===== config.mk =====
export PLATFORM = ihp-sg13g2
export DESIGN_NAME = uart_byte_xcvr
export DESIGN_NICKNAME = d
export VERILOG_FILES = /design/src/rtl/uart_byte_xcvr.sv
export SDC_FILE = /design/constraint.sdc
export NUM_CORES = 1
export LEC_CHECK = 0
export BUFFER_PORTS_ARGS = -buffer_cell sg13g2_buf_2
export CORE_AREA = 20 20 144 147
export CTS_CLUSTER_SIZE = 8
export DETAILED_ROUTE_END_ITERATION = 7
export DIE_AREA = 0 0 164 167
export HOLD_SLACK_MARGIN = 0.05
export PLACE_DENSITY = 0.87
export SETUP_SLACK_MARGIN = 0.05
export SLEW_MARGIN = 0
export SYNTH_ARGS = -nofsm -noshare
export SYNTH_HDL_FRONTEND = slang
export SYNTH_SLANG_ARGS = --single-unit

===== constraint.sdc =====
create_clock -name sys_clk -period 1.85 [get_ports sys_clk]
set_clock_uncertainty 0.05 [all_clocks]
set_input_delay 0.0925 -clock sys_clk [delete_from_list [all_inputs] [get_ports sys_clk]]
set_output_delay 0.0925 -clock sys_clk [all_outputs]
set_load 0.05 [all_outputs]

===== src/rtl/uart_byte_xcvr.sv =====
// -----------------------------------------------------------------------------
// uart_byte_xcvr
//   Byte-level UART transceiver feeding the UART command decoder.
//   RX: deserialises uart_rxd into bytes; each valid byte updates uart_data_out
//       and raises uart_rec for REC_PULSE cycles.
//   TX: each rising edge of uart_send queues uart_data_in in a small FIFO; the
//       TX FSM serialises queued bytes back-to-back.
//   Frame: start, 8 data bits LSB first, [even parity], stop. Line idles high.
//   Optional feature macro: UART_PARITY_EN (adds an even parity bit on TX and
//   parity checking on RX). Undefined build is plain 8N1.
// Ports
//   sys_clk        clock
//   sys_rst        synchronous reset, active-high
//   uart_rxd       serial input (asynchronous)
//   uart_txd       serial output
//   uart_rec       high REC_PULSE cycles after each valid received byte
//   uart_data_out  last valid received byte
//   uart_send      rising edge enqueues uart_data_in
//   uart_data_in   byte to transmit
//   tx_busy        FIFO non-empty or frame in progress
//   tx_full        FIFO holds TX_FIFO_DEPTH entries
//   rx_err         1-cycle pulse on framing / parity error
//   tx_ovf         sticky: a send was dropped because the FIFO was full
// -----------------------------------------------------------------------------
module uart_byte_xcvr #(
  parameter int CLK_FREQ      = 50_000_000,
  parameter int BAUD          = 115200,
  parameter int REC_PULSE     = 2,
  parameter int TX_FIFO_DEPTH = 4
) (
  input  logic       sys_clk,
  input  logic       sys_rst,
  input  logic       uart_rxd,
  output logic       uart_txd,
  output logic       uart_rec,
  output logic [7:0] uart_data_out,
  input  logic       uart_send,
  input  logic [7:0] uart_data_in,
  output logic       tx_busy,
  output logic       tx_full,
  output logic       rx_err,
  output logic       tx_ovf
);

  localparam int CLKS_PER_BIT = CLK_FREQ / BAUD;
  localparam int CW = $clog2(CLKS_PER_BIT);
  localparam int AW = $clog2(TX_FIFO_DEPTH);
  localparam int RW = (REC_PULSE > 1) ? $clog2(REC_PULSE) : 1;
  localparam logic [CW-1:0] C_LAST     = CW'(CLKS_PER_BIT - 1);
  localparam logic [CW-1:0] C_HALF     = CW'(CLKS_PER_BIT / 2 - 1);
  localparam logic [AW:0]   C_DEPTH    = (AW+1)'(TX_FIFO_DEPTH);
  localparam logic [RW-1:0] C_REC_LAST = RW'(REC_PULSE - 1);

`ifdef UART_PARITY_EN
  function automatic logic f_even_par(input logic [7:0] d);
    return ^d;
  endfunction
`endif

  typedef enum logic [2:0] {
    RX_IDLE   = 3'd0,
    RX_START  = 3'd1,
    RX_DATA   = 3'd2,
`ifdef UART_PARITY_EN
    RX_PARITY = 3'd3,
`endif
    RX_STOP   = 3'd4
  } rx_state_t;

  typedef enum logic [2:0] {
    TX_IDLE   = 3'd0,
    TX_START  = 3'd1,
    TX_DATA   = 3'd2,
`ifdef UART_PARITY_EN
    TX_PARITY = 3'd3,
`endif
    TX_STOP   = 3'd4
  } tx_state_t;

  // ---------------- RX ----------------
  logic          r_rxd_m, r_rxd_s;
  rx_state_t     r_rx_state;
  logic [CW-1:0] r_rx_cnt;
  logic [2:0]    r_rx_bit;
  logic [7:0]    r_rx_shift;
  logic [RW-1:0] r_rec_cnt;
`ifdef UART_PARITY_EN
  logic          r_rx_par_bad;
`endif

  // Two-flop synchroniser for the asynchronous serial input (idles high).
  always_ff @(posedge sys_clk) begin
    if (sys_rst) begin
      r_rxd_m <= 1'b1;
      r_rxd_s <= 1'b1;
    end else begin
      r_rxd_m <= uart_rxd;
      r_rxd_s <= r_rxd_m;
    end
  end

  // RX FSM: start detect, mid-bit sampling, byte delivery and uart_rec stretching.
  always_ff @(posedge sys_clk) begin
    if (sys_rst) begin
      r_rx_state    <= RX_IDLE;
      r_rx_cnt      <= '0;
      r_rx_bit      <= 3'd0;
      r_rx_shift    <= 8'h00;
      r_rec_cnt     <= '0;
      uart_rec      <= 1'b0;
      uart_data_out <= 8'h00;
      rx_err        <= 1'b0;
`ifdef UART_PARITY_EN
      r_rx_par_bad  <= 1'b0;
`endif
    end else begin
      rx_err <= 1'b0;
      // A new valid byte below overrides this and restarts the pulse.
      if (r_rec_cnt != '0) r_rec_cnt <= r_rec_cnt - 1'b1;
      else                 uart_rec  <= 1'b0;
      case (r_rx_state)
        RX_IDLE: begin
          r_rx_cnt <= '0;
          if (!r_rxd_s) r_rx_state <= RX_START;
        end
        RX_START: begin
          if (r_rx_cnt == C_HALF) begin
            r_rx_cnt   <= '0;
            r_rx_bit   <= 3'd0;
            // Line back high at mid start bit: treat as a glitch.
            r_rx_state <= r_rxd_s ? RX_IDLE : RX_DATA;
          end else begin
            r_rx_cnt <= r_rx_cnt + 1'b1;
          end
        end
        RX_DATA: begin
          if (r_rx_cnt == C_LAST) begin
            r_rx_cnt   <= '0;
            r_rx_shift <= {r_rxd_s, r_rx_shift[7:1]};
            r_rx_bit   <= r_rx_bit + 1'b1;
`ifdef UART_PARITY_EN
            if (r_rx_bit == 3'd7) r_rx_state <= RX_PARITY;
`else
            if (r_rx_bit == 3'd7) r_rx_state <= RX_STOP;
`endif
          end else begin
            r_rx_cnt <= r_rx_cnt + 1'b1;
          end
        end
`ifdef UART_PARITY_EN
        RX_PARITY: begin
          if (r_rx_cnt == C_LAST) begin
            r_rx_cnt     <= '0;
            r_rx_par_bad <= f_even_par(r_rx_shift) ^ r_rxd_s;
            r_rx_state   <= RX_STOP;
          end else begin
            r_rx_cnt <= r_rx_cnt + 1'b1;
          end
        end
`endif
        RX_STOP: begin
          if (r_rx_cnt == C_LAST) begin
            // Back to IDLE at mid stop bit so a following start bit is not missed.
            r_rx_cnt   <= '0;
            r_rx_state <= RX_IDLE;
`ifdef UART_PARITY_EN
            if (r_rxd_s && !r_rx_par_bad) begin
`else
            if (r_rxd_s) begin
`endif
              uart_data_out <= r_rx_shift;
              uart_rec      <= 1'b1;
              r_rec_cnt     <= C_REC_LAST;
            end else begin
              rx_err <= 1'b1;
            end
          end else begin
            r_rx_cnt <= r_rx_cnt + 1'b1;
          end
        end
        default: begin
          r_rx_state <= RX_IDLE;
          r_rx_cnt   <= '0;
        end
      endcase
    end
  end

  // ---------------- TX FIFO ----------------
  logic [7:0]    r_fifo [TX_FIFO_DEPTH];
  logic [AW-1:0] r_wr_ptr, r_rd_ptr;
  logic [AW:0]   r_count;
  logic          r_send_q;
  tx_state_t     r_tx_state;
  logic [CW-1:0] r_tx_cnt;
  logic [2:0]    r_tx_bit;
  logic [7:0]    r_tx_shift;
`ifdef UART_PARITY_EN
  logic          r_tx_par;
`endif
  logic          w_push, w_push_ok, w_tx_load;

  assign w_push    = uart_send & ~r_send_q;
  assign tx_full   = (r_count == C_DEPTH);
  assign w_push_ok = w_push & ~tx_full;
  // Pop from IDLE, or straight out of the last STOP cycle for gap-free frames.
  assign w_tx_load = (r_count != '0) &&
                     ((r_tx_state == TX_IDLE) ||
                      ((r_tx_state == TX_STOP) && (r_tx_cnt == C_LAST)));
  assign tx_busy   = (r_count != '0) | (r_tx_state != TX_IDLE);

  // FIFO storage write port (contents need no reset; count qualifies them).
  always_ff @(posedge sys_clk) begin
    if (w_push_ok) r_fifo[r_wr_ptr] <= uart_data_in;
  end

  // FIFO pointers, occupancy, send edge detect and overflow flag.
  always_ff @(posedge sys_clk) begin
    if (sys_rst) begin
      r_send_q <= 1'b0;
      r_wr_ptr <= '0;
      r_rd_ptr <= '0;
      r_count  <= '0;
      tx_ovf   <= 1'b0;
    end else begin
      r_send_q <= uart_send;
      if (w_push_ok)        r_wr_ptr <= r_wr_ptr + 1'b1;
      if (w_push & tx_full) tx_ovf   <= 1'b1;
      if (w_tx_load)        r_rd_ptr <= r_rd_ptr + 1'b1;
      case ({w_push_ok, w_tx_load})
        2'b10:   r_count <= r_count + 1'b1;
        2'b01:   r_count <= r_count - 1'b1;
        default: r_count <= r_count;
      endcase
    end
  end

  // TX FSM: serialises one popped byte per frame, each bit CLKS_PER_BIT cycles.
  always_ff @(posedge sys_clk) begin
    if (sys_rst) begin
      r_tx_state <= TX_IDLE;
      r_tx_cnt   <= '0;
      r_tx_bit   <= 3'd0;
      r_tx_shift <= 8'h00;
      uart_txd   <= 1'b1;
`ifdef UART_PARITY_EN
      r_tx_par   <= 1'b0;
`endif
    end else if (w_tx_load) begin
      r_tx_state <= TX_START;
      r_tx_cnt   <= '0;
      r_tx_shift <= r_fifo[r_rd_ptr];
      uart_txd   <= 1'b0;
`ifdef UART_PARITY_EN
      r_tx_par   <= f_even_par(r_fifo[r_rd_ptr]);
`endif
    end else begin
      case (r_tx_state)
        TX_IDLE: begin
          r_tx_cnt <= '0;
          uart_txd <= 1'b1;
        end
        TX_START: begin
          if (r_tx_cnt == C_LAST) begin
            r_tx_cnt   <= '0;
            r_tx_bit   <= 3'd0;
            uart_txd   <= r_tx_shift[0];
            r_tx_shift <= {1'b0, r_tx_shift[7:1]};
            r_tx_state <= TX_DATA;
          end else begin
            r_tx_cnt <= r_tx_cnt + 1'b1;
          end
        end
        TX_DATA: begin
          if (r_tx_cnt == C_LAST) begin
            r_tx_cnt <= '0;
            if (r_tx_bit == 3'd7) begin
`ifdef UART_PARITY_EN
              uart_txd   <= r_tx_par;
              r_tx_state <= TX_PARITY;
`else
              uart_txd   <= 1'b1;
              r_tx_state <= TX_STOP;
`endif
            end else begin
              uart_txd   <= r_tx_shift[0];
              r_tx_shift <= {1'b0, r_tx_shift[7:1]};
              r_tx_bit   <= r_tx_bit + 1'b1;
            end
          end else begin
            r_tx_cnt <= r_tx_cnt + 1'b1;
          end
        end
`ifdef UART_PARITY_EN
        TX_PARITY: begin
          if (r_tx_cnt == C_LAST) begin
            r_tx_cnt   <= '0;
            uart_txd   <= 1'b1;
            r_tx_state <= TX_STOP;
          end else begin
            r_tx_cnt <= r_tx_cnt + 1'b1;
          end
        end
`endif
        TX_STOP: begin
          if (r_tx_cnt == C_LAST) begin
            r_tx_cnt   <= '0;
            r_tx_state <= TX_IDLE;
          end else begin
            r_tx_cnt <= r_tx_cnt + 1'b1;
          end
        end
        default: begin
          r_tx_state <= TX_IDLE;
          r_tx_cnt   <= '0;
          uart_txd   <= 1'b1;
        end
      endcase
    end
  end

endmodule


After elaboration in Yosys (flattened, before gate mapping)
Memory sizes are Yosys's and may differ from the RTL's. A register that Yosys moved wholly into a read port is not among the register bits.
Index checks and enable logic that the tools add are counted.
{"block": "totals", "ff_bits": 69, "inputBits": 12, "mem_bits_rw": 32, "wordCells": 144, "memories": 1}
{"memory": "r_fifo", "depth": 4, "word_bits": 8, "read_ports": 1, "rd_clocked_by_memory_dff": 1, "wr": 1, "line_no": "190", "text": "logic [7:0] r_fifo [TX_FIFO_DEPTH];"}
{"block": "classes", "add_sub_neg": 9, "mux": 46, "bitwise_logic": 11, "reduce_logical": 25, "n_eq_ne": 31}
{"op": "two-way mux 3 bit", "count": 13}
{"op": "two-way mux 8 bit", "count": 4}
{"op": "case mux 3 bit (4 select lines)", "count": 2}
{"op": "!= test 2 bit, second input constant", "count": 11}
{"op": "AND reduction 5 bit", "count": 4}
{"op": "adder 9 x 1 -> 9 bit, second input constant", "count": 2}
{"op": "== test 9 bit, second input constant", "count": 2}
{"op": "two-way mux 9 bit", "count": 2}
{"op": "case mux 3 bit (2 select lines)", "count": 3}
{"op": "case mux 9 bit (2 select lines)", "count": 1}
{"op": "two-way mux 1 bit", "count": 16}
{"op": "case mux 8 bit (2 select lines)", "count": 1}
{"op": "== test 3 bit, second input constant", "count": 5}
{"op": "!= test 3 bit, second input constant", "count": 4}
{"op": "adder 3 x 1 -> 3 bit, second input constant", "count": 3}
{"op": "== test 9 x 8 -> 1 bit, second input constant", "count": 1}
{"op": "AND reduction 3 bit", "count": 3}
{"op": "nonzero test 3 bit", "count": 3}
{"op": "NOT 1 bit", "count": 7}
{"op": "== test 3 x 1 -> 1 bit, second input constant", "count": 2}
{"op": "== test 3 x 2 -> 1 bit, second input constant", "count": 2}
{"op": "zero test 3 bit", "count": 2}
{"op": "two-way mux 2 bit", "count": 3}
{"op": "nonzero test 2 bit", "count": 3}
{"op": "other kinds (17)", "count": 23}

Longest topological paths before layout
Gate-level depths: netlist (run 1).
{"block": "depth", "ltp_word": 6, "ltp_mapped": 9, "depth_no_buf": 6}

Worst setup path before layout (run 1)
No wires, ideal clock.
{"block": "synth_timing", "kind": "register -> register", "start": "reg r_tx_cnt[7]", "end": "reg r_count[1]", "n_path_buf": 1, "setup_ns": 0.118, "period_less_slack_ns": 1.410, "setup_slack_ns": 0.440, "stages_incl_launch_ff": 8, "t_arrival_ns": 1.242, "path_cell_list": "dfrbpq_1 -> nor2b_2 -> nand4_1 -> o21ai_1 -> and2_1 -> buf_8 -> mux2_1 -> mux2_1"}
{"block": "synth_between", "elab_chain_cells": 6, "elab_cells_between_ends": 8}
{"element": "start, declared", "line_no": "195", "text": "logic [CW-1:0] r_tx_cnt;"}
{"element": "start signal, assigned", "line_no": "271", "text": "r_tx_cnt <= r_tx_cnt + 1'b1;"}
{"element": "start signal, assigned", "line_no": "291", "text": "r_tx_cnt <= r_tx_cnt + 1'b1;"}
{"element": "start signal, assigned", "line_no": "310", "text": "r_tx_cnt <= r_tx_cnt + 1'b1;"}
{"element": "== test 9 bit (*)", "line_no": "209", "text": "((r_tx_state == TX_STOP) && (r_tx_cnt == C_LAST)));"}
{"element": "logical AND 1 bit (*)", "line_no": "209"}
{"element": "logical OR 1 bit (*)", "line_no": "208", "text": "((r_tx_state == TX_IDLE) ||"}
{"element": "logical AND 1 bit (*)", "line_no": "207", "text": "assign w_tx_load = (r_count != '0) &&"}
{"element": "== test 2 x 1 -> 1 bit / == test 2 bit (equally long branches)", "line_no": "230", "text": "case ({w_push_ok, w_tx_load})"}
{"element": "case mux 3 bit (2 select lines) / nonzero test 2 bit (equally long branches)"}
{"element": "end signal, assigned", "line_no": "231", "text": "2'b10: r_count <= r_count + 1'b1;"}
{"element": "end signal, assigned", "line_no": "232", "text": "2'b01: r_count <= r_count - 1'b1;"}
{"element": "end signal, assigned", "line_no": "233", "text": "default: r_count <= r_count;"}
{"element": "end, declared", "line_no": "192", "text": "logic [AW:0] r_count;"}
Mark *: on every way between the ends. The rest lies on a longest branch, timed or not.
A chain may end at the register's enable or synchronous reset.

Final worst setup path (run 1)
{"block": "layout_timing", "start": "reg r_tx_cnt[7]", "end": "reg r_tx_shift[6]"}
{"block": "layout_between", "elab_chain_cells": 6, "elab_cells_between_ends": 10}
{"element": "== test 9 bit (*)", "line_no": "209, 264, 275"}
{"element": "logical AND 1 bit", "line_no": "209"}
{"element": "logical OR 1 bit", "line_no": "208"}
{"element": "logical AND 1 bit", "line_no": "207"}
{"element": "!= test 3 bit (no line) / nonzero test 3 bit (equally long branches)"}
{"element": "AND reduction 4 bit (no line)"}
{"element": "end signal, assigned", "line_no": "252", "text": "r_tx_shift <= r_fifo[r_rd_ptr];"}
{"element": "end signal, assigned", "line_no": "268", "text": "r_tx_shift <= {1'b0, r_tx_shift[7:1]};"}
{"element": "end signal, assigned", "line_no": "287", "text": "r_tx_shift <= {1'b0, r_tx_shift[7:1]};"}
{"element": "end, declared", "line_no": "197", "text": "logic [7:0] r_tx_shift;"}
Marks and branches as above.

==> impl_metrics.ini, run 1 <==
[outcome]
outcome = finished with violations
violations = fanout limit

[synth]
synthesis.area_sq_um = 9080
ys_ff_latch = 103
yosysUniqueCellTypes = 32
yosys-top-cells-area = dfrbpq_1 (56%), mux2_1 (8.4%), nand2_1 (4.1%)
synth.avg_cell_area_sq_um = 19.3
yosys_warnings = 1
yosysTopAreaCell = dfrbpq_1
synth_top_area_share_pct = 55.6
syn_inst = 471
yosysSeqAreaShare_pct = 55.6

[final_layout]
syn_to_final_growth_pct = 15.1
fin_nets = 629
fillCellCount = 672
multi_input_area_sq_um = 3580
layout-drive-gt1-share_pct = 8.01
n_antenna_cell = 0
seq_area_sq_um = 5050

[power]
switchingPower_mw = 1.17
p_int_mw = 4.66
clock_power_share_pct = 20.6
leakagePower_nw = 341
power_density_nw_per_um2 = 558
sw_frac_of_total_pct = 20.0
vdd_drop_max_mv = 11.4
total_power_mw = 5.83
pwr-share-comb_pct = 15.9
seqPwrFrac_pct = 63.4

[cts]
numCtsBuffers = 17
clockBufferDepth = 2
cts_tree = built
clk_latency_ps = 330
clock-sinks = 103
clk_pin_slew_ps = 40
root_buffer = buf_4
h-tree-depth = 4

[critical_path]
crit_path_end_kind = register
worstPathArrival_ps = 1840
path_max_fanout = 8
critPathRequiredTime_ps = 2010
crit_type = register to register
worstSetupStartpointType = register

[global_route]
grt_overflow_total = 0
grt_pass1_wl_mm = 22.3
grt.total_usage_pct = 6.99
grt_max_degree = 17
antenna_found_initial = 0
grt_pass1_vias = 3577

[timing]
timing.setup.tns_ps = 0
fin_crit_sh_pct = 91.0
drv_slew = 0
tightestPinTransition_ps = 430
whs_ps = 235
setup_viol_count_final = 0
period_needed_ps = 1680
slew_headroom_pct = 82.9
rsz0062_at_grt = false
drv_fanout = 1
finalHoldViolCount = 0
fmax_mhz = 594

[die]
die_y_um = 167
start_util_pct = 60.6
die_area_sq_um = 27400
chipWidth_um = 164
pin_count = 26
num_rows = 32
core_sq_um = 15000
n_tap_cell = 0

[detailed_routing]
drcViolationCount = 0
wl_metal4_um = 421
drt-metal2-wl_mm = 7.95
routed-wl-metal3_mm = 5.21
num_vias = 3541
drt_iter0_markers = 173
dr.pass1.iters = 5
wirelength_mm = 13.6
drtAntennaViolNets = 0
wl_per_cell_um = 21.8
avgViaCountPerCell = 5.67

[run]
drv_cap = 0

[placed_design]
port_buffers = 25
dpl.hpwl_mm = 10.3
place_congestion = 0.475

[worst_hold_path]
hp-class = register to register
==> worst max-delay path: stages (launching register included) <==
cell	delay, ps
dfrbpq_1	210
nor2b_2	120
nand4_1	270
o21ai_1	340
and2_1	220
buf_1	190
nor2_1	80
nor2_1	70
==> final cells by class <==
cell class	count	share of cell area, %
tie cells	103	7.16
inverters	13	0.677
clock buffers	17	3.75
flip-flops and latches	103	48.3
multi-input cells	322	34.3
repair buffers	57	5.37
clock inverters	9	0.469
==> state kept, by name, summed over array words and instances, names as in the netlist, 2 cells and up, named ones only <==
signal and flops:
r_wr_ptr 2, r_tx_state 3, r_rx_state 3, r_tx_bit 3
r_tx_shift 8, r_count 3, r_rx_cnt 9, r_rx_bit 3
r_rx_shift 8, r_rd_ptr 2, r_tx_cnt 9, uart_data_out 8
r_fifo 32
==> metrics by stage <==
| step | worst slack (ps) | util (%) | cell area (sq um) | std cells |
|---|---|---|---|---|
| 6_report | 167 | 69.7 | 10400 | 624 |
| 5_1_grt | 54.7 | 69.7 | 10400 | 624 |
| 4_1_cts | 196 | 69.7 | 10400 | 624 |
| 3_5_place_dp | 217 | 65.6 | 9830 | 587 |
| 3_3_place_gp | 336 | 65.6 | 9830 | 587 |
| 2_1_floorplan | 440 | - | 9820 | 573 |
==> logic make-up after synthesis <==
kind of cell           Yosys count  share of synthesized area, %
AND/OR/NAND/NOR                190                          18.0
AO/OA/AOI/OAI                   61                          6.31
buffers and inverters           45                          4.88
flip-flops                     103                          55.6
other                            1                        0.0800
multiplexers                    50                          11.8
XOR/XNOR                        21                          3.36
==> layer usage <==
layer / global-route usage [%] / part of all wire [%]
Metal2: 19.3 / 59
Metal3: 9.67 / 38
Metal4: 0 / 3.1
Metal5: 0 / 0.088
==> power by group through the flow <==
stage | Sequential [mW] | Clock (mW) | Combinational, mW
5_1_grt | 3.73 | 1.31 | 1.02
2_1_floorplan | 3.65 | 0 | 0.875
6_report | 3.70 | 1.20 | 0.930
3_3_place_gp | 3.72 | 0 | 0.863
4_1_cts | 3.70 | 1.23 | 0.930
3_5_place_dp | 3.74 | 0 | 0.906
==> cell usage after synthesis <==
cell type    n
nor4_2       1
o21ai_1     19
nand3_1     11
and2_1       6
nand2_1     51
dfrbpq_1   103
mux4_1       8
nor2_1      43
buf_2        2
or2_1        7
tiehi        1
nand4_1      4
a22oi_1      5
nand3b_1     6
nand2b_1    13
xnor2_1     12
a21oi_1     35
buf_4        3
buf_1       20
and3_1       1
nand2_2      1
nor2b_1     12
a221oi_1     2
and4_1       1
or2_2        2
inv_1       13
buf_8        7
nor4_1       9
xor2_1       9
mux2_1      42
nor2b_2      3
nor3_1      19
==> what timing repair did <==
action	in CTS	in global routing
setup buffers	0	0
setup endpoints to repair	0	0
hold buffers	11	0
resized for setup	0	0
endpoints found under the hold margin	39	0
==> worst paths after layout <==
kind	endpoint	cells after the start	from	slack, ps
worst max-delay path	r_tx_shift[6]	7	r_tx_cnt[7]	170
worst min-delay path	tx_ovf	2	tx_ovf	230
worst max register to register	r_tx_shift[6]	7	r_tx_cnt[7]	170
worst min register to register	tx_ovf	2	tx_ovf	230
==> cells in the final DEF (no fill, tap or decap), types with 12 or more instances in the layout <==
| cell | instances |
|---|---|
| a21oi_1 | 35 |
| buf_1 | 20 |
| buf_2 | 26 |
| buf_8 | 16 |
| dfrbpq_1 | 103 |
| inv_1 | 22 |
| mux2_1 | 42 |
| nand2_1 | 51 |
| nand2b_1 | 13 |
| nor2_1 | 43 |
| nor2b_1 | 12 |
| nor3_1 | 19 |
| o21ai_1 | 19 |
| tiehi | 103 |
| xnor2_1 | 12 |
Power figures use the tool's default switching activity.
==> inputs of run 2 (changes only) <==
--- a/config.mk
+++ b/config.mk
@@ -5,13 +5,15 @@
 export SDC_FILE = /design/constraint.sdc
 export NUM_CORES = 1
 export LEC_CHECK = 0
+export ABC_AREA = 1
 export BUFFER_PORTS_ARGS = -buffer_cell sg13g2_buf_2
-export CORE_AREA = 20 20 144 147
+export CORE_AREA = 20 20 143 146
+export CTS_BUF_LIST = sg13g2_buf_8
 export CTS_CLUSTER_SIZE = 8
 export DETAILED_ROUTE_END_ITERATION = 7
-export DIE_AREA = 0 0 164 167
+export DIE_AREA = 0 0 163 166
 export HOLD_SLACK_MARGIN = 0.05
-export PLACE_DENSITY = 0.87
+export PLACE_DENSITY = 0.88
 export SETUP_SLACK_MARGIN = 0.05
 export SLEW_MARGIN = 0
 export SYNTH_ARGS = -nofsm -noshare
==> constraint.sdc (replaced) <==
create_clock -name sys_clk -period 1.85 [get_ports sys_clk]
set_clock_uncertainty 0.05 [all_clocks]
set_input_delay 0.37 -clock sys_clk [delete_from_list [all_inputs] [get_ports sys_clk]]
set_output_delay 0.37 -clock sys_clk [all_outputs]
set_load 0.05 [all_outputs]
==> run 2 against run 1 <==
  * The run still ends with fanout limit unresolved
  * Combinational power increased by 28%
  * Non-clock buffer count decreased by 1
  * Highest routed layer is now Metal4
  * Die area decreased by 1.2%
  * Sequential cell count unchanged
  * Sequential power about the same
==> impl_metrics.ini, run 2 <==
[final_layout]
fin_nets = 735
syn_to_final_growth_pct = 14.4
largest_register_ffs = 32
fin_cells = 730
most-common-layout-cells = dfrbpq_1 (103), tiehi (103), o21ai_1 (87)
n_antenna_cell = 0
layout-drive-gt1-share_pct = 8.22
largestRegisters = r_fifo (32), r_rx_cnt (9), r_tx_cnt (9)
final_util_pct = 69.8
largest-register = r_fifo

[timing]
tightestPinTransition_ps = 296
period_needed_ps = 1560
finalHoldViolCount = 0
rsz0062_at_grt = false
drv_slew = 0
setup_viol_count_final = 0
slew_headroom_pct = 88.2
fin_crit_sh_pct = 84.1
timing.setup.tns_ps = 0
fmax_mhz = 643
drv_fanout = 1

[synth]
synth.avg_cell_area_sq_um = 15.8
yosys-top-cells-area = dfrbpq_1 (56%), o21ai_1 (8.7%), nand2_1 (6.2%)
yosysSeqAreaShare_pct = 55.9
yosys_warnings = 1
synth_top_area_share_pct = 55.9
syn_inst = 573
yosysTopAreaCell = dfrbpq_1
synth_most_common_cell = dfrbpq_1
ys_ff_latch = 103
synthesis.area_sq_um = 9030
yosysUniqueCellTypes = 28
synthTopCellsByCount = dfrbpq_1 (103), o21ai_1 (87), nand2_1 (77)
ys.flop_type = dfrbpq_1

[detailed_routing]
drt_iter0_markers = 214
num_vias = 4070
dr.pass1.iters = 4
drcViolationCount = 0
wl_per_cell_um = 19.3
wirelength_mm = 14.1
drtAntennaViolNets = 0
avgViaCountPerCell = 5.58

[global_route]
grt.total_usage_pct = 7.18
antenna_found_initial = 0
grt_pass1_vias = 3970
grt_overflow_total = 0
grt_pass1_wl_mm = 22.9
grt_max_degree = 17

[cts]
clk_pin_slew_ps = 30
root_buffer = buf_8
numCtsBuffers = 17
clock-sinks = 103
holdBufCountCts = 0
clk_latency_ps = 230
clockBufferDepth = 2
post_cts_resized = 0
h-tree-depth = 4
cts_tree = built
postCtsSetupRepairBufs = 0

[die]
start_util_pct = 61.0
die_y_um = 166
pin_count = 26
die_area_sq_um = 27100
core_sq_um = 14800
num_rows = 32
chipWidth_um = 163
n_tap_cell = 0

[worst_hold_path]
whs_path_depth = 2
hp-class = register to register
whs_endpoint = tx_ovf
hold_path_startpoint = tx_ovf

[placed_design]
placedCellCount = 704
place_congestion = 0.474
port_buffers = 25
dpl.hpwl_mm = 10.9

[critical_path]
crit_type = register to register
rrSetupSlack_ps = 290
worstSetupStartpointType = register
ff2ff_path_depth = 9
worstPathArrival_ps = 1610
startpoint = r_tx_cnt[0]
timing.rr.end = r_tx_shift[5]
path_max_fanout = 8
crit_path_end_kind = register
critPathRequiredTime_ps = 1910
rr_startpoint = r_tx_cnt[0]

[power]
leakagePower_nw = 332
power_density_nw_per_um2 = 588
vdd_drop_max_mv = 6.88

[run]
drv_cap = 0

[outcome]
outcome = finished with violations
violations = fanout limit
==> run 2: layout make-up <==
type	count	area, sq um
inverters	67	372
fillers	687	4470
flip-flops and latches	103	5050
multi-input cells	375	3270
clock buffers	17	401
tie cells	103	748
clock inverters	9	49.0
repair buffers	56	452
==> run 2: metrics by stage <==
stage	setup WS (ps)	total power, mW	hold WS, ps	instance area [sq um]
global route	132	6.34	246	10300
detailed placement	240	4.85	226	9880
CTS	298	6.08	235	10300
global placement	343	4.78	208	9880
floorplan	611	4.67	203	9770
finish	294	6.08	231	10300
==> run 2: report_power, final <==
part	switching (mW)	internal [mW]	total (mW)
clock	0.534	0.684	1.22
sequential	0.161	3.51	3.67
combinational	0.755	0.434	1.19
total	1.45	4.63	6.08
==> run 2: worst max path at each step <==
stage	to	slack [ps]	depth (start not counted)
final	r_tx_shift[5]	290	9
after global routing	r_tx_shift[5]	130	10
after CTS	r_tx_shift[5]	300	9
after detailed placement	r_fifo[0][2]	240	9
after global placement	r_fifo[0][5]	340	8
after floorplan	tx_busy	610	2
==> run 2: cell families after synthesis <==
logic type             after synthesis  synth area share, %
flip-flops                         103                 55.9
XOR/XNOR                             3                0.482
other                                1               0.0804
buffers and inverters               94                 7.86
AND/OR/NAND/NOR                    225                 20.8
AO/OA/AOI/OAI                      147                 14.9
==> run 2: critical path, stage by stage, from the launching register on <==
cell      delay (ps)
dfrbpq_1         220
nor2b_1          120
nand3_1          140
nand2_1          100
nand3_1          210
buf_1            200
buf_1            170
nor2b_1           90
a21oi_1           60
a21oi_1           70
==> run 2: metal layers <==
metal	up-vias	share of wire [%]	wire, um	track usage (%)
Metal5	-	0	0	0
Metal4	0	3.4	478	0.132
Metal3	94	40	5710	10.6
Metal2	1821	56	7920	18.9
Metal1	2155	-	-	-
==> inputs of run 3 (changes only) <==
--- a/config.mk
+++ b/config.mk
@@ -7,13 +7,13 @@
 export LEC_CHECK = 0
 export ABC_AREA = 1
 export BUFFER_PORTS_ARGS = -buffer_cell sg13g2_buf_2
-export CORE_AREA = 20 20 143 146
+export CORE_AREA = 20 20 150 153
 export CTS_BUF_LIST = sg13g2_buf_8
 export CTS_CLUSTER_SIZE = 8
 export DETAILED_ROUTE_END_ITERATION = 7
-export DIE_AREA = 0 0 163 166
+export DIE_AREA = 0 0 170 173
 export HOLD_SLACK_MARGIN = 0.05
-export PLACE_DENSITY = 0.88
+export PLACE_DENSITY = 0.83
 export SETUP_SLACK_MARGIN = 0.05
 export SLEW_MARGIN = 0
 export SYNTH_ARGS = -nofsm -noshare
==> constraint.sdc (replaced) <==
create_clock -name sys_clk -period 1.4 [get_ports sys_clk]
set_clock_uncertainty 0.05 [all_clocks]
set_input_delay 0.28 -clock sys_clk [delete_from_list [all_inputs] [get_ports sys_clk]]
set_output_delay 0.28 -clock sys_clk [all_outputs]
set_load 0.05 [all_outputs]
==> run 3 against run 2 <==
  * The run still ends with fanout limit unresolved
  * Register-to-register slack got worse by 210 ps
  * Sequential share of layout area down 1.7 points
  * Critical path depth unchanged
  * Count of clock-buffer cells in the layout unchanged
  * Final cell count up 5.2%
  * Via count grew 2.8%
  * Sequential power rose by 32%
  * Cell area up 3.9%
  * Sequential cell count is the same
  * Combinational power is 50% higher
==> impl_metrics.ini, run 3 (synthesis gave the netlist of run 2 again) <==
[outcome]
outcome = finished with violations
violations = fanout limit

[final_layout]
largest-register = r_fifo
fin_nets = 773
syn_to_final_growth_pct = 18.9
most-common-layout-cells = tiehi (103), dfrbpq_1 (97), o21ai_1 (87)
n_antenna_cell = 0
layout-drive-gt1-share_pct = 11.7
largestRegisters = r_fifo (32), r_rx_cnt (9), r_tx_cnt (9)
mostFrequentLayoutCell = tiehi
largest_register_ffs = 32

[power]
leakagePower_nw = 427
vdd_drop_max_mv = 8.51
seqPwrFrac_pct = 58.7
pwr-share-comb_pct = 21.7
power_density_nw_per_um2 = 770
switchingPower_mw = 1.99
clock_power_share_pct = 19.6
sw_frac_of_total_pct = 24.1
p_int_mw = 6.27

[critical_path]
path_max_fanout = 8
critPathMaxStageDelay_ps = 230
crit_type = register to register
cp_slowest_cell = dfrbpq_1
critPathRequiredTime_ps = 1450
crit_path_end_kind = register
worstSetupStartpointType = register
worstPathArrival_ps = 1370
crit_chain = nand4_1, nand3b_1, buf_1, nor2b_2, nand2_2, inv_4, buf_4, o21ai_1, a21oi_1

[cts]
clk_pin_slew_ps = 30
clockBufferDepth = 2
holdBufCountCts = 0
clock-sinks = 103
numCtsBuffers = 17
clk_latency_ps = 230
root_buffer = buf_8
cts_tree = built
h-tree-depth = 4

[placed_design]
dpl.hpwl_mm = 10.7
post-place-ws_ps = 67.5
port_buffers = 25
place_congestion = 0.466

[die]
core_sq_um = 16700
chipWidth_um = 170
num_rows = 34
die_area_sq_um = 29400
die_y_um = 173
start_util_pct = 54.2
n_tap_cell = 0
pin_count = 26

[detailed_routing]
wl_per_cell_um = 18.5
dr.pass1.iters = 5
wirelength_mm = 14.2
avgViaCountPerCell = 5.45
drcViolationCount = 0
num_vias = 4183
drtAntennaViolNets = 0
drt_iter0_markers = 227

[global_route]
antenna_found_initial = 0
grt_pass1_wl_mm = 22.9
grt_pass1_vias = 4038
grt_max_degree = 17
grt.total_usage_pct = 6.56
grt_overflow_total = 0

[timing]
period_needed_ps = 1310
drv_slew = 0
setup_viol_count_final = 0
fmax_mhz = 762
whs_ps = 160
fin_crit_sh_pct = 93.7
finalHoldViolCount = 0
tightestPinTransition_ps = 305
setup_slack_ps = 88.4
drv_fanout = 1
slew_headroom_pct = 87.8

[worst_hold_path]
hp-class = primary input to register

[run]
drv_cap = 0
==> run 3: cell count changes in the layout (fill, tap and decap cells not counted), moves of 4 or more <==
cell	previous run	this run
nand2_2	6	10
dfrbpq_2	0	6
buf_4	0	6
buf_1	31	55
dfrbpq_1	103	97
nand2_1	77	73
buf_2	25	32
==> run 3: final cells by class <==
type                    count  area (sq um)
fillers                   821          5920
flip-flops and latches    103          5060
multi-input cells         375          3310
repair buffers             94           800
tie cells                 103           748
clock buffers              17           401
inverters                  67           374
clock inverters             9          49.0
==> run 3: final timing paths <==
kind / depth (start not counted) / end / startpoint / slack, ps
min: 2 / r_rxd_m / uart_rxd / 160
max reg2reg: 9 / uart_data_out[2] / r_rx_cnt[5] / 90
max: 9 / uart_data_out[2] / r_rx_cnt[5] / 90
min reg2reg: 1 / r_rxd_s / r_rxd_m / 230
==> run 3: power by group through the flow <==
stage          registers (mW)  clock network, mW  logic (mW)
2_1_floorplan            4.82                  0        1.35
3_3_place_gp             4.86                  0        1.55
3_5_place_dp             4.88                  0        1.63
4_1_cts                  4.84               1.66        1.64
5_1_grt                  4.89               1.75        2.00
6_report                 4.85               1.62        1.79
==> run 3: metrics by stage <==
step                total power [mW]  instances  TNS (ps)  cell area, sq um  utilization, %
floorplan                       6.17        675         0              9770               -
global placement                6.41        717         0             10000            60.2
detailed placement              6.51        717         0             10000            60.2
CTS                             8.15        743         0             10500            62.9
global route                    8.64        768     -15.4             10700            64.4
finish                          8.27        768         0             10700            64.4
==> run 3: what timing repair did <==
action	4_1_cts	5_1_grt
endpoints found under the hold margin	0	0
endpoints found under the setup margin	0	41
setup buffers	0	25
gates resized for setup	0	24
==> run 3: critical path, delay by kind of cell, from the launching register on <==
kind                   cells  cell delay, ps
and+or+nand+nor            4             490
buffers and inverters      3             290
DFF                        1             230
AOI/OAI and AO/OA          2             130
==> run 3: layer usage <==
layer   routed length (um)  up-vias  track usage [%]
Metal1                   -     2238                -
Metal3                5910       91             9.86
Metal5                   0        -                0
Metal4                 441        0           0.0609
Metal2                7890     1854             17.1
